===== config.mk =====
export PLATFORM = asap7
export DESIGN_NAME = lsu_ctrl
export DESIGN_NICKNAME = d
export VERILOG_FILES = /design/src/rtl/lsu_pkg.sv /design/src/rtl/lsu_lane_align.sv /design/src/rtl/lsu_ctrl.sv
export SDC_FILE = /design/constraint.sdc
export NUM_CORES = 1
export LEC_CHECK = 0
export BUFFER_PORTS_ARGS = -buffer_cell BUFx2_ASAP7_75t_R
export CORE_ASPECT_RATIO = 1.5
export CORE_MARGIN = 2
export CORE_UTILIZATION = 54
export CORNER = TC
export CTS_CLUSTER_SIZE = 14
export DETAILED_ROUTE_END_ITERATION = 6
export PLACE_DENSITY = 0.82
export SYNTH_ARGS = -nofsm -noshare
export SYNTH_HDL_FRONTEND = slang
export SYNTH_HIERARCHICAL = 1
export SYNTH_MINIMUM_KEEP_SIZE = 0
export SYNTH_SLANG_ARGS = --single-unit

===== constraint.sdc =====
# times in ps, capacitances in fF
create_clock -name clk -period 420 [get_ports clk]
set_input_delay 42 -clock clk [delete_from_list [all_inputs] [get_ports clk]]
set_output_delay 42 -clock clk [all_outputs]
set_load 5 [all_outputs]

===== src/rtl/lsu_pkg.sv =====
// Shared definitions for the load/store unit: access-width encodings,
// sequencer states and the access legality/alignment rule.
package lsu_pkg;

  localparam logic [2:0] LS_B  = 3'b000;
  localparam logic [2:0] LS_H  = 3'b001;
  localparam logic [2:0] LS_W  = 3'b010;
  localparam logic [2:0] LS_BU = 3'b100;
  localparam logic [2:0] LS_HU = 3'b101;

  typedef enum logic [1:0] {
    ST_IDLE = 2'b00,
    ST_REQ  = 2'b01,
    ST_DONE = 2'b10,
    ST_ERR  = 2'b11
  } lsu_state_e;

  // Unsigned widths exist only for loads; halves and words need natural alignment.
  function automatic logic ls_access_ok(input logic [2:0] mode,
                                        input logic       rw,
                                        input logic [1:0] addr_lo);
    logic ok_v;
    case (mode)
      LS_B:    ok_v = 1'b1;
      LS_BU:   ok_v = ~rw;
      LS_H:    ok_v = ~addr_lo[0];
      LS_HU:   ok_v = ~rw & ~addr_lo[0];
      LS_W:    ok_v = (addr_lo == 2'b00);
      default: ok_v = 1'b0;
    endcase
    return ok_v;
  endfunction

endpackage


===== src/rtl/lsu_lane_align.sv =====
// Combinational lane steering: byte enables and replicated store data on the
// way out, byte/halfword selection and extension on the way back.
module lsu_lane_align
  import lsu_pkg::*;
(
  input  logic [1:0]  st_addr_lo,
  input  logic [2:0]  st_mode,
  input  logic [31:0] st_wdata,
  output logic [3:0]  st_be,
  output logic [31:0] st_wdata_aligned,
  input  logic [1:0]  ld_addr_lo,
  input  logic [2:0]  ld_mode,
  input  logic [31:0] ld_rdata,
  output logic [31:0] ld_ext
);

  logic [7:0]  ld_byte_s;
  logic [15:0] ld_half_s;

  assign ld_byte_s = ld_rdata[{ld_addr_lo, 3'b000} +: 8];
  assign ld_half_s = ld_addr_lo[1] ? ld_rdata[31:16] : ld_rdata[15:0];

  // Store path: enables follow the access width, data is replicated into every lane.
  always_comb begin
    st_be            = 4'b0000;
    st_wdata_aligned = 32'h0000_0000;
    case (st_mode)
      LS_B, LS_BU: begin
        st_be            = 4'b0001 << st_addr_lo;
        st_wdata_aligned = {4{st_wdata[7:0]}};
      end
      LS_H, LS_HU: begin
        st_be            = 4'b0011 << {st_addr_lo[1], 1'b0};
        st_wdata_aligned = {2{st_wdata[15:0]}};
      end
      LS_W: begin
        st_be            = 4'b1111;
        st_wdata_aligned = st_wdata;
      end
      default: begin
        st_be            = 4'b0000;
        st_wdata_aligned = 32'h0000_0000;
      end
    endcase
  end

  // Load path: pick the addressed lane and extend to 32 bits.
  always_comb begin
    ld_ext = 32'h0000_0000;
    case (ld_mode)
      LS_B:    ld_ext = {{24{ld_byte_s[7]}}, ld_byte_s};
      LS_BU:   ld_ext = {24'h00_0000, ld_byte_s};
      LS_H:    ld_ext = {{16{ld_half_s[15]}}, ld_half_s};
      LS_HU:   ld_ext = {16'h0000, ld_half_s};
      LS_W:    ld_ext = ld_rdata;
      default: ld_ext = 32'h0000_0000;
    endcase
  end

endmodule


===== src/rtl/lsu_ctrl.sv =====
// Load/store sequencer: launches one req/ack bus transaction per memory
// instruction, stalls the pipeline while it is outstanding, reports faults.
module lsu_ctrl
  import lsu_pkg::*;
#(
  parameter int unsigned TIMEOUT = 255,
  parameter int unsigned ADDR_W  = 32
) (
  input  logic              clk,
  input  logic              rst_n,
  input  logic              mem_en,
  input  logic              mem_rw,
  input  logic [2:0]        ls_mode,
  input  logic [ADDR_W-1:0] addr,
  input  logic [31:0]       wdata,
  output logic              stall,
  output logic [31:0]       ld_data,
  output logic              ld_valid,
  output logic              fault,
  output logic              bus_req,
  output logic              bus_we,
  output logic [ADDR_W-1:0] bus_addr,
  output logic [3:0]        bus_be,
  output logic [31:0]       bus_wdata,
  input  logic              bus_ack,
  input  logic              bus_err,
  input  logic [31:0]       bus_rdata
);

  localparam logic [15:0] TO_LAST = 16'(TIMEOUT - 1);

  lsu_state_e  state_r;
  lsu_state_e  state_s;
  logic [15:0] cnt_r;
  logic [1:0]  addr_lo_r;
  logic [2:0]  mode_r;
  logic        access_ok_s;
  logic [3:0]  be_s;
  logic [31:0] wdata_al_s;
  logic [31:0] ld_ext_s;

  assign access_ok_s = ls_access_ok(ls_mode, mem_rw, addr[1:0]);
  assign stall       = ((state_r == ST_IDLE) & mem_en & access_ok_s) | (state_r == ST_REQ);

  lsu_lane_align u_lane_align (
    .st_addr_lo       (addr[1:0]),
    .st_mode          (ls_mode),
    .st_wdata         (wdata),
    .st_be            (be_s),
    .st_wdata_aligned (wdata_al_s),
    .ld_addr_lo       (addr_lo_r),
    .ld_mode          (mode_r),
    .ld_rdata         (bus_rdata),
    .ld_ext           (ld_ext_s)
  );

  // State register.
  always_ff @(posedge clk or negedge rst_n) begin
    if (!rst_n) begin
      state_r <= ST_IDLE;
    end else begin
      state_r <= state_s;
    end
  end

  // Next-state logic; ack/err outrank the timeout in the same cycle.
  always_comb begin
    state_s = state_r;
    case (state_r)
      ST_IDLE: begin
        if (mem_en) begin
          state_s = access_ok_s ? ST_REQ : ST_ERR;
        end else begin
          state_s = ST_IDLE;
        end
      end
      ST_REQ: begin
        if (bus_err) begin
          state_s = ST_ERR;
        end else if (bus_ack) begin
          state_s = ST_DONE;
        end else if (cnt_r == TO_LAST) begin
          state_s = ST_ERR;
        end else begin
          state_s = ST_REQ;
        end
      end
      ST_DONE: state_s = ST_IDLE;
      ST_ERR:  state_s = ST_IDLE;
      default: state_s = ST_IDLE;
    endcase
  end

  // Bus launch/hold, timeout counter, load capture and status pulses.
  always_ff @(posedge clk or negedge rst_n) begin
    if (!rst_n) begin
      bus_req   <= 1'b0;
      bus_we    <= 1'b0;
      bus_addr  <= '0;
      bus_be    <= 4'b0000;
      bus_wdata <= 32'h0000_0000;
      ld_data   <= 32'h0000_0000;
      ld_valid  <= 1'b0;
      fault     <= 1'b0;
      cnt_r     <= 16'd0;
      addr_lo_r <= 2'b00;
      mode_r    <= 3'b000;
    end else begin
      ld_valid <= (state_s == ST_DONE) & ~bus_we;
      fault    <= (state_s == ST_ERR);
      case (state_r)
        ST_IDLE: begin
          if (mem_en && access_ok_s) begin
            bus_req   <= 1'b1;
            bus_we    <= mem_rw;
            bus_addr  <= {addr[ADDR_W-1:2], 2'b00};
            bus_be    <= be_s;
            bus_wdata <= wdata_al_s;
            addr_lo_r <= addr[1:0];
            mode_r    <= ls_mode;
            cnt_r     <= 16'd0;
          end
        end
        ST_REQ: begin
          if (bus_ack || bus_err) begin
            bus_req <= 1'b0;
            if (bus_ack && !bus_err && !bus_we) begin
              ld_data <= ld_ext_s;
            end
          end else if (cnt_r == TO_LAST) begin
            bus_req <= 1'b0;
          end else begin
            cnt_r <= cnt_r + 16'd1;
          end
        end
        default: begin
        end
      endcase
    end
  end

endmodule


==> results of run 1 <==
per-stage QoR:
stage	cell area (um^2)	utilization, %	cells	total power (uW)
floorplan	104	-	849	1320
finish	129	72.7	1215	1920
global route	129	72.7	1215	1980
CTS	129	72.6	1213	1920
detailed placement	121	68.1	1145	1550
global placement	121	68.1	1145	1540
critical path, cell delays in order, from the launching register on:
cell	delay, ps
DFFASRHQNx1	77
NAND3x1	36
AO21x2	38
BUFx3	58
NAND2x1	16
BUFx2	31
state kept, by name, indices dropped and copies added (netlist names):
signal and flops:
bus_wdata 32, ld_data 32, bus_addr 30, cnt_r 16
bus_be 4, mode_r 3, addr_lo_r 2, state_r 2
bus_req 1, bus_we 1, fault 1, ld_valid 1
worst min-delay path by stage:
| stage | startpoint | endpoint | slack (ps) | cells past startpoint |
|---|---|---|---|---|
| floorplan | rst_n | addr_lo_r[0] | 21 | 0 |
| global placement | bus_req | bus_req | 57 | 1 |
| detailed placement | bus_req | bus_req | 57 | 1 |
| CTS | mem_en | state_r[1] | 0.2 | 3 |
| global route | addr[1] | addr_lo_r[1] | 0.8 | 3 |
| finish | ls_mode[1] | mode_r[1] | 4 | 3 |
power breakdown:
| part | internal, uW | switching [uW] | total [uW] |
|---|---|---|---|
| sequential | 520 | 55.7 | 576 |
| combinational | 395 | 577 | 972 |
| clock | 200 | 167 | 367 |
cells by family after synthesis:
| logic type | Yosys count | share of synthesized area [%] |
|---|---|---|
| simple gates | 193 | 17.4 |
| xor+xnor | 4 | 0.648 |
| compound gates | 234 | 25.2 |
| other cells | 2 | 0.0884 |
| buf+inv | 166 | 8.79 |
| flops | 125 | 47.9 |
layer usage:
layer  up-vias  GRT usage [%]  routed length [um]
M7           -              0                   0
M2        4322           19.0                 810
M3         536           20.5                1310
M1        3002              -                   -
M6           8              0                   0
M5           8           4.77                 197
M4         160           4.01                 265
cell usage in the layout (no fill, tap or decap), types with 7 or more instances in the layout:
cell type	netlist	routed
AO22x1	32	32
AO222x2	14	14
OR2x2	8	8
OA211x2	20	20
BUFx10	0	16
BUFx3	3	11
OAI21x1	12	12
OR3x1	8	8
INVx1	123	123
AO32x1	9	9
TIEHIx1	1	125
AND2x2	138	138
NOR2x1	9	9
DFFASRHQNx1	125	125
OR4x1	7	7
AND3x1	8	8
AO21x1	131	130
OA21x2	8	8
BUFx2	38	244
final cells by class:
| type | instances | share of cell area (%) |
|---|---|---|
| Sequential cell | 125 | 36.7 |
| Tie cell | 127 | 4.30 |
| Inverter | 123 | 4.17 |
| Tap cell | 120 | 2.71 |
| Multi-Input combinational cell | 431 | 33.2 |
| Clock buffer | 19 | 2.88 |
| Timing Repair Buffer | 257 | 14.7 |
| Clock inverter | 13 | 1.34 |
what timing repair did:
item                       CTS  global route
hold endpoints to repair    63             4
setup endpoints to repair    0             0
hold buffers                36             2
==> results by group, run 1 <==
Route
  • Routed vias/inst: 6.61
  • DRT antenna net count: 0
  • Routed WL per cell: 2.13 um
  • DR vias: 8036
  • Initial detailed-routing violation count: 205
  • Pre-antenna DRT Iters: 4
  • # DRC: 0
  • Total Wirelength: 2590 um

Floorplan
  • Initial Util: 55.7%
  • Die height: 20.6 um
  • Die Span X: 15.1 um
  • CORE AREA: 178 um^2
  • Io pins: 210
  • Row Count: 60
  • Die ar.: 310 um^2

STA
  • Hold_ws: 3.82 ps
  • Worst Max-Slew Pin Slew: 217 ps
  • Final worst path period share: 92.6%
  • Endpoints failing hold: 0
  • Worst setup margin: 31.1 ps
  • Setup violations, final: 0
  • Final Critical Period: 389 ps
  • Clock skew: 5.05 ps
  • Max transition margin: 32.1%
  • RSZ-0062 raised after global routing: no
  • Setup TNS: 0 ps
  • FMAX: 2570 MHz
  • Final Max Slew Viols: 0

Clock network
  • Reg clk slew, reported paths: 16 ps
  • # H-tree levels: 4
  • CTS Buffer Depth: 2
  • Clock root cell: BUFx4
  • Clock sink count: 125
  • Worst-Skew Late Latency: 83 ps
  • # Post-CTS Setup Buffers: 0
  • CTS buffer count: 17
  • CTS tree: built
  • Post-CTS sizing: 0

Critical path
  • Critical Path End: stall
  • Arrival @ worst endpoint: 347 ps
  • Data required, critical path: 378 ps
  • Crit end category: output port
  • CP Launch Point: state_r[1]
  • Crit path max fanout: 38
  • Critical setup path kind: register to output port
  • R2R depth: 6
  • R2R Setup Slk: 82 ps
  • Worst R2R Start: cnt_r[0]
  • Critical path startpoint category: register
  • Reg-to-reg endpoint: cnt_r[13]

Pwr
  • Leak pwr: 0.0955 uW
  • Pwr/cell area: 14800 nW/um^2
  • VDD IR max: 0.00748 V

Synthesis
  • Post-Syn Area: 99.0 um^2
  • Top-area cell type share of the netlist area: 47.9%
  • Synth Register Bits: 125
  • Mapped Cells: 724
  • Yosys cell types: 36
  • Synth area leaders: DFFASRHQNx1 (48%), AND2x2 (12%), AO21x1 (12%)
  • Synth async-reset ratio: 100%
  • Syn avg cell area: 0.137 um^2
  • Post-synthesis sequential area ratio: 47.9%
  • Yosys top cell by area: DFFASRHQNx1
  • Most numerous cell in the Yosys netlist: AND2x2
  • Top cell types by occurrence after synthesis: AND2x2 (138), AO21x1 (131), DFFASRHQNx1 (125), INVx1 (123), BUFx2 (38)
  • Post-synth top flop: DFFASRHQNx1
  • Synth Warn #: 33

Global routing
  • Vias in the first global route: 7404
  • First-pass GRT wire length: 3930 um
  • Tot GR Track Use: 9.87%
  • Largest net degree at the start of global routing: 61
  • Global route overflow: 0

Placed design
  • PortBufs: 207
  • Gp weighted congestion: 0.570
  • DPL Wire Length: 1990 um
  • Dpl ws: 82.9 ps

Finish
  • Fillers: 923
  • Register area: 47.4 um^2
  • Multi-input logic area: 42.8 um^2
  • Antenna fix cells: 0
  • Share of cells above drive strength 1: 44.7%
  • Layout area overhead: 30.5%
  • Final Net Count: 1187

Outcome
  • Status: completed

Hold path
  • HP Class: primary input to register

Flow run
  • Max-capacitance violation count: 0
(Power assumes the default switching activity.)
==> run 2: changes to the inputs <==
--- a/config.mk
+++ b/config.mk
@@ -5,14 +5,15 @@
 export SDC_FILE = /design/constraint.sdc
 export NUM_CORES = 1
 export LEC_CHECK = 0
-export BUFFER_PORTS_ARGS = -buffer_cell BUFx2_ASAP7_75t_R
 export CORE_ASPECT_RATIO = 1.5
 export CORE_MARGIN = 2
-export CORE_UTILIZATION = 54
+export CORE_UTILIZATION = 55
 export CORNER = TC
 export CTS_CLUSTER_SIZE = 14
 export DETAILED_ROUTE_END_ITERATION = 6
-export PLACE_DENSITY = 0.82
+export DONT_BUFFER_PORTS = 1
+export HOLD_SLACK_MARGIN = 6.0
+export PLACE_DENSITY = 0.73
 export SYNTH_ARGS = -nofsm -noshare
 export SYNTH_HDL_FRONTEND = slang
 export SYNTH_HIERARCHICAL = 1
==> run 2 against run 1 <==
Compared with the run above:
- critical path depth is 2 higher
- worst setup slack better by 18 ps
- clock power about the same
- wire length grew 0.62%
- non-clock buffer count down 100
- die area decreased by 1.4%
- global-route usage up 0.056 points
- flip-flop and latch count unchanged
- final area decreased by 6.0%
- core utilization decreased by 3.7 points
==> results by group, run 2 (synthesis gave the netlist of run 1 again) <==
Outcome
  • Status: completed

Route
  • DRT antenna net count: 0 (unchanged)
  • # DRC: 0 (unchanged)
  • DR vias: 7728 (-3.8%)
  • WL M2: 712 um (-12%)
  • Routed WL per cell: 2.33 um (+9.6%)
  • Pre-antenna DRT Iters: 4 (unchanged)
  • M3 wire length: 1320 um (+0.92%)
  • Routed vias/inst: 6.93 (+4.8%)
  • WL M4: 398 um (+50%)
  • Initial detailed-routing violation count: 213 (+3.9%)
  • Total Wirelength: 2600 um (+0.62%)

Placed design
  • PortBufs: 0 (-100%)
  • Placed Cells incl. Taps: 933 (-19%)
  • DPL Wire Length: 1860 um (-6.2%)
  • DP Area: 105 um^2 (-13%)
  • Gp weighted congestion: 0.578 (+1.4%)

Critical path
  • Reg-to-reg endpoint: ld_data[10]
  • Crit path max fanout: 25 (-34%)
  • R2R depth: 7 (+1)
  • Critical setup path kind: register to register
  • Critical Path End: ld_data[10]
  • Crit end category: register
  • Worst R2R Start: addr_lo_r[1]
  • CP Launch Point: addr_lo_r[1]
  • Critical path startpoint category: register
  • Arrival @ worst endpoint: 445 ps (+98 ps)
  • Data required, critical path: 494 ps (+116 ps)
  • R2R Setup Slk: 49 ps (-33 ps)

STA
  • RSZ-0062 raised after global routing: no
  • Worst Max-Slew Pin Slew: 165 ps (-52.0 ps)
  • Setup TNS: 0 ps (unchanged)
  • Setup violations, final: 0 (unchanged)
  • Final worst path period share: 88.2% (-4.3 points)
  • Max transition margin: 48.4% (+16 points)
  • FMAX: 2700 MHz (+4.9%)
  • Final Max Slew Viols: 0 (unchanged)
  • Endpoints failing hold: 0 (unchanged)
  • Clock skew: 6.11 ps (+1.06 ps)
  • Final Critical Period: 371 ps (-18.3 ps)

Pwr
  • NetSw: 758 uW (-5.1%)
  • Pwr/cell area: 14700 nW/um^2 (-0.89%)
  • Leak pwr: 0.0892 uW (-6.6%)
  • Internal power: 1030 uW (-8.1%)
  • Clk pwr share: 20.6% (+1.4 points)
  • Sw Share: 42.5% (+0.77 points)
  • Combinational Power Share: 46.9% (-3.8 points)
  • Flop pwr share: 32.5% (+2.4 points)
  • VDD IR max: 0.00802 V (+7.2%)

Finish
  • Final Net Count: 1087 (-8.4%)
  • Design area: 121 um^2 (-6.0%)
  • Most common cell after layout, fill and taps aside: BUFx2
  • Layout area overhead: 22.6%
  • Antenna fix cells: 0 (unchanged)
  • Share of cells above drive strength 1: 39.1% (-5.6 points)
  • Post-Layout Cell Count: 1115 (-8.2%)
  • Commonest cells after routing, fill and taps aside: BUFx2 (150), AND2x2 (138), AO21x1 (130), DFFASRHQNx1 (125), TIEHIx1 (125)
  • Largest regs: bus_wdata (32), ld_data (32), bus_addr (30)

Clock network
  • Worst-Skew Late Latency: 83 ps (about the same)
  • CTS buffer count: 17 (unchanged)
  • CTS tree: built
  • CTS Buffer Depth: 2 (unchanged)
  • Reg clk slew, reported paths: 16 ps (about the same)
  • Clock sink count: 125 (unchanged)
  • Clock root cell: BUFx4
  • # H-tree levels: 4 (unchanged)
  • # Post-CTS Setup Buffers: 0 (unchanged)

Floorplan
  • Row Count: 60 (unchanged)
  • Io pins: 210 (unchanged)
  • Die ar.: 305 um^2 (-1.4%)
  • CORE AREA: 176 um^2 (-0.98%)
  • Initial Util: 56.3% (+0.55 points)
  • Die Span X: 15.0 um (-0.67%)
  • Die height: 20.4 um (-0.73%)

Hold path
  • HP Class: primary input to register

Global routing
  • Vias in the first global route: 7247 (-2.1%)
  • Global route overflow: 0 (unchanged)
  • First-pass GRT wire length: 3880 um (-1.3%)
  • Largest net degree at the start of global routing: 92 (+51%)
  • Tot GR Track Use: 9.93% (+0.056 points)

Flow run
  • Max-capacitance violation count: 0 (unchanged)
## run 2: worst min path at each step
stage / from / end / cells past startpoint
finish: bus_err / ld_valid / 3
CTS: bus_rdata[5] / ld_data[5] / 3
detailed placement: rst_n / bus_addr[17] / 0
floorplan: rst_n / addr_lo_r[0] / 0
global route: bus_rdata[8] / ld_data[8] / 3
global placement: rst_n / bus_addr[15] / 0
## run 2: power groups by stage
stage / combinational (uW) / sequential, uW / clock [uW]
detailed placement: 794 / 586 / 0
floorplan: 742 / 577 / 0
global route: 872 / 587 / 383
global placement: 788 / 583 / 0
finish: 836 / 580 / 368
CTS: 836 / 579 / 371
## run 2: routing by layer
metal	up-vias	share of wire, %	GRT usage [%]
M3	682	51	21.5
M1	2802	-	-
M6	0	0	0
M2	4096	27	17.8
M7	-	0	0
M5	0	6.5	3.85
M4	148	15	5.47
## run 2: cell type report
type                       instances  area (um^2)
sequential                       125         47.4
inverter                         123         5.38
clock inverter                    11         1.01
multi-input combinational        431         42.8
clock buffer                      21         4.02
timing repair buffer             157         11.7
tie                              127         5.55
tap                              120         3.50
fill                             876         54.5
## run 2: critical path, stage by stage (launching register included)
cell and delay, ps:
DFFASRHQNx1 56, INVx1 40, INVx1 48, AO21x2 53
AO22x2 63, AO222x2 55, AND2x2 21, AO21x1 23
## run 2: per-stage QoR
stage	power [uW]	hold slack (ps)	util [%]	worst slack, ps
2_1_floorplan	1320	20.8	-	97.7
3_3_place_gp	1370	24.1	59.9	66.7
3_5_place_dp	1380	24.4	59.9	57.3
4_1_cts	1790	6.45	68.4	44.5
5_1_grt	1840	6.21	69.0	31.6
6_report	1780	9.49	69.0	49.4
## run 2: timing repair
| item | CTS | global route |
|---|---|---|
| setup endpoints to repair | 0 | 0 |
| hold buffers | 136 | 14 |
| endpoints found under the hold margin | 202 | 15 |
==> run 3: changes to the inputs <==
==> constraint.sdc (replaced) <==
# times in ps, capacitances in fF
create_clock -name clk -period 410 [get_ports clk]
set_input_delay 41 -clock clk [delete_from_list [all_inputs] [get_ports clk]]
set_output_delay 41 -clock clk [all_outputs]
set_load 5 [all_outputs]
==> run 3 against run 2 <==
Compared with the run above:
- final cell count rose by 0.27%
- clock skew is 0.48 ps lower
- clock-buffer cell count unchanged
- sequential share of layout area is 0.10 points lower
- total power increased by 3.2%
- critical path depth down 3
- global-route usage up 0.16 points
- clock power increased by 3%
- critical path type is now register to output port
- largest cell class unchanged
==> results by group, run 3 (synthesis gave the netlist of run 1 again) <==
Hold path
  • HP Class: primary input to register
  • Origin of the worst min-delay path: bus_err

Pwr
  • Internal power: 1060 uW (+3.6%)
  • Clk pwr share: 20.6% (about the same)
  • Combinational Power Share: 47.2% (+0.3 points)
  • Leak pwr: 0.0896 uW (+0.45%)
  • VDD IR max: 0.00799 V (-0.28%)
  • Flop pwr share: 32.2% (-0.3 points)
  • NetSw: 778 uW (+2.6%)
  • Sw Share: 42.3% (-0.26 points)
  • Pwr/cell area: 15100 nW/um^2 (+2.9%)

Placed design
  • DPL Wire Length: 1870 um (about the same)
  • PortBufs: 0 (unchanged)
  • Dpl ws: 71.3 ps (+13.9 ps)
  • Gp weighted congestion: 0.581 (+0.55%)

Global routing
  • First-pass GRT wire length: 3960 um (+2.0%)
  • Largest net degree at the start of global routing: 89 (-3.3%)
  • Global route overflow: 0 (unchanged)
  • Vias in the first global route: 7291 (+0.61%)
  • Tot GR Track Use: 10.1% (+0.16 points)

Critical path
  • CP Launch Point: state_r[1]
  • Worst path bufs/invs: 1 (-1)
  • Worst R2R Start: cnt_r[0]
  • Data required, critical path: 369 ps (-125 ps)
  • CP delay by family, top: simple AND/OR/NAND/NOR gates
  • Cell Chain, Critical Path: NAND3x1, AO21x2, BUFx6f, NAND2x1
  • Critical path startpoint category: register
  • Crit end category: output port
  • Slowest CP cell: DFFASRHQNx1
  • Crit path max fanout: 88 (+250%)
  • Arrival @ worst endpoint: 341 ps (-104 ps)
  • Critical setup path kind: register to output port
  • Crit-path max cell delay: 76 ps (+13 ps)

Route
  • WL M4: 418 um (+5.0%)
  • Total Wirelength: 2640 um (+1.6%)
  • WL M2: 697 um (-2.1%)
  • Initial detailed-routing violation count: 238 (+12%)
  • Routed vias/inst: 7.03 (+1.5%)
  • Routed WL per cell: 2.36 um (+1.3%)
  • Pre-antenna DRT Iters: 4 (unchanged)
  • M3 wire length: 1330 um (+0.30%)
  • DR vias: 7862 (+1.7%)
  • # DRC: 0 (unchanged)
  • DRT antenna net count: 0 (unchanged)

Clock network
  • CTS tree: built
  • CTS Buffer Depth: 2 (unchanged)
  • Worst-Skew Late Latency: 83 ps (about the same)
  • # H-tree levels: 4 (unchanged)
  • Clock sink count: 125 (unchanged)
  • Clock root cell: BUFx4
  • CTS buffer count: 17 (unchanged)
  • Reg clk slew, reported paths: 16 ps (about the same)
  • # Post-CTS Setup Buffers: 0 (unchanged)

STA
  • Max transition margin: 40.4% (-8.0 points)
  • Final Max Slew Viols: 0 (unchanged)
  • Hold_ws: 9.07 ps (-0.419 ps)
  • Worst setup margin: 28.0 ps (-21.4 ps)
  • Clock skew: 5.64 ps (-0.475 ps)
  • Worst Max-Slew Pin Slew: 191 ps (+25.6 ps)
  • RSZ-0062 raised after global routing: no
  • FMAX: 2620 MHz
  • Final Critical Period: 382 ps
  • Setup TNS: 0 ps (unchanged)
  • Setup violations, final: 0 (unchanged)
  • Final worst path period share: 93.2%
  • Endpoints failing hold: 0 (unchanged)

Floorplan
  • Die ar.: 305 um^2 (unchanged)
  • Die Span X: 15.0 um (unchanged)
  • Initial Util: 56.3% (unchanged)
  • Row Count: 60 (unchanged)
  • Die height: 20.4 um (unchanged)
  • Io pins: 210 (unchanged)
  • CORE AREA: 176 um^2 (unchanged)

Finish
  • Antenna fix cells: 0 (unchanged)
  • Most common cell after layout, fill and taps aside: BUFx2
  • Share of cells above drive strength 1: 39.3% (+0.18 points)
  • Largest regs: bus_wdata (32), ld_data (32), bus_addr (30)
  • Layout area overhead: 22.9%
  • Final Util: 69.2% (+0.18 points)
  • Commonest cells after routing, fill and taps aside: BUFx2 (151), AND2x2 (138), AO21x1 (130), DFFASRHQNx1 (125), TIEHIx1 (125)
  • Fillers: 910 (+3.9%)
  • Final Net Count: 1090 (+0.28%)

Outcome
  • Status: completed

Flow run
  • Max-capacitance violation count: 0 (unchanged)
## run 3: cell types whose count changed in the layout (fill, tap and decap cells not counted), sizes merged
cell,delta
BUF,+3
## run 3: cell type report
| type | count | area [um^2] | share of cell area (%) |
|---|---|---|---|
| Sequential cell | 125 | 47.4 | 38.9 |
| Multi-Input combinational cell | 431 | 42.8 | 35.2 |
| Timing Repair Buffer | 160 | 11.9 | 9.81 |
| Tie cell | 127 | 5.55 | 4.56 |
| Inverter | 123 | 5.38 | 4.42 |
| Clock buffer | 21 | 4.13 | 3.39 |
| Tap cell | 120 | 3.50 | 2.88 |
| Clock inverter | 11 | 0.991 | 0.815 |
## run 3: worst register-to-register path: stages (launching register included)
cell and delay [ps]:
DFFASRHQNx1 79, OR4x1 58, OR3x1 44, OR4x1 48, OA21x2 31, OR4x1 47
AOI21x1 15
## run 3: stage by stage
step,total power (uW),instances,area [um^2]
after floorplan,1350,849,104
after global placement,1410,934,105
after detailed placement,1420,934,105
after CTS,1840,1110,121
after global routing,1900,1118,122
final,1840,1118,122
## run 3: repair_timing
action | in CTS | in global routing
hold buffers | 144 | 8
endpoints found under the setup margin | 0 | 0
hold endpoints to repair | 208 | 8
## run 3: path summary, 6_finish.rpt
kind	end	slack, ps	cells after the start
setup / recovery	stall	28	4
hold / removal	ld_valid	9	3
setup reg to reg	cnt_r[13]	66	6
hold reg to reg	bus_req	57	1
max in group asynchronous	cnt_r[5]	258	5
min in group asynchronous	ld_data[22]	18	4
## run 3: metal layers
| layer | GRT usage, % | vias up |
|---|---|---|
| M7 | 0 | - |
| M6 | 0 | 0 |
| M5 | 4.52 | 2 |
| M4 | 5.28 | 168 |
| M3 | 21.6 | 754 |
| M2 | 18.1 | 4130 |
| M1 | - | 2808 |
## run 3: power by group through the flow
stage                     clock (uW)  sequential [uW]  combinational, uW
final                            380              593                868
after global routing             396              600                904
after CTS                        382              592                867
after detailed placement           0              600                817
after global placement             0              597                810
after floorplan                    0              591                760
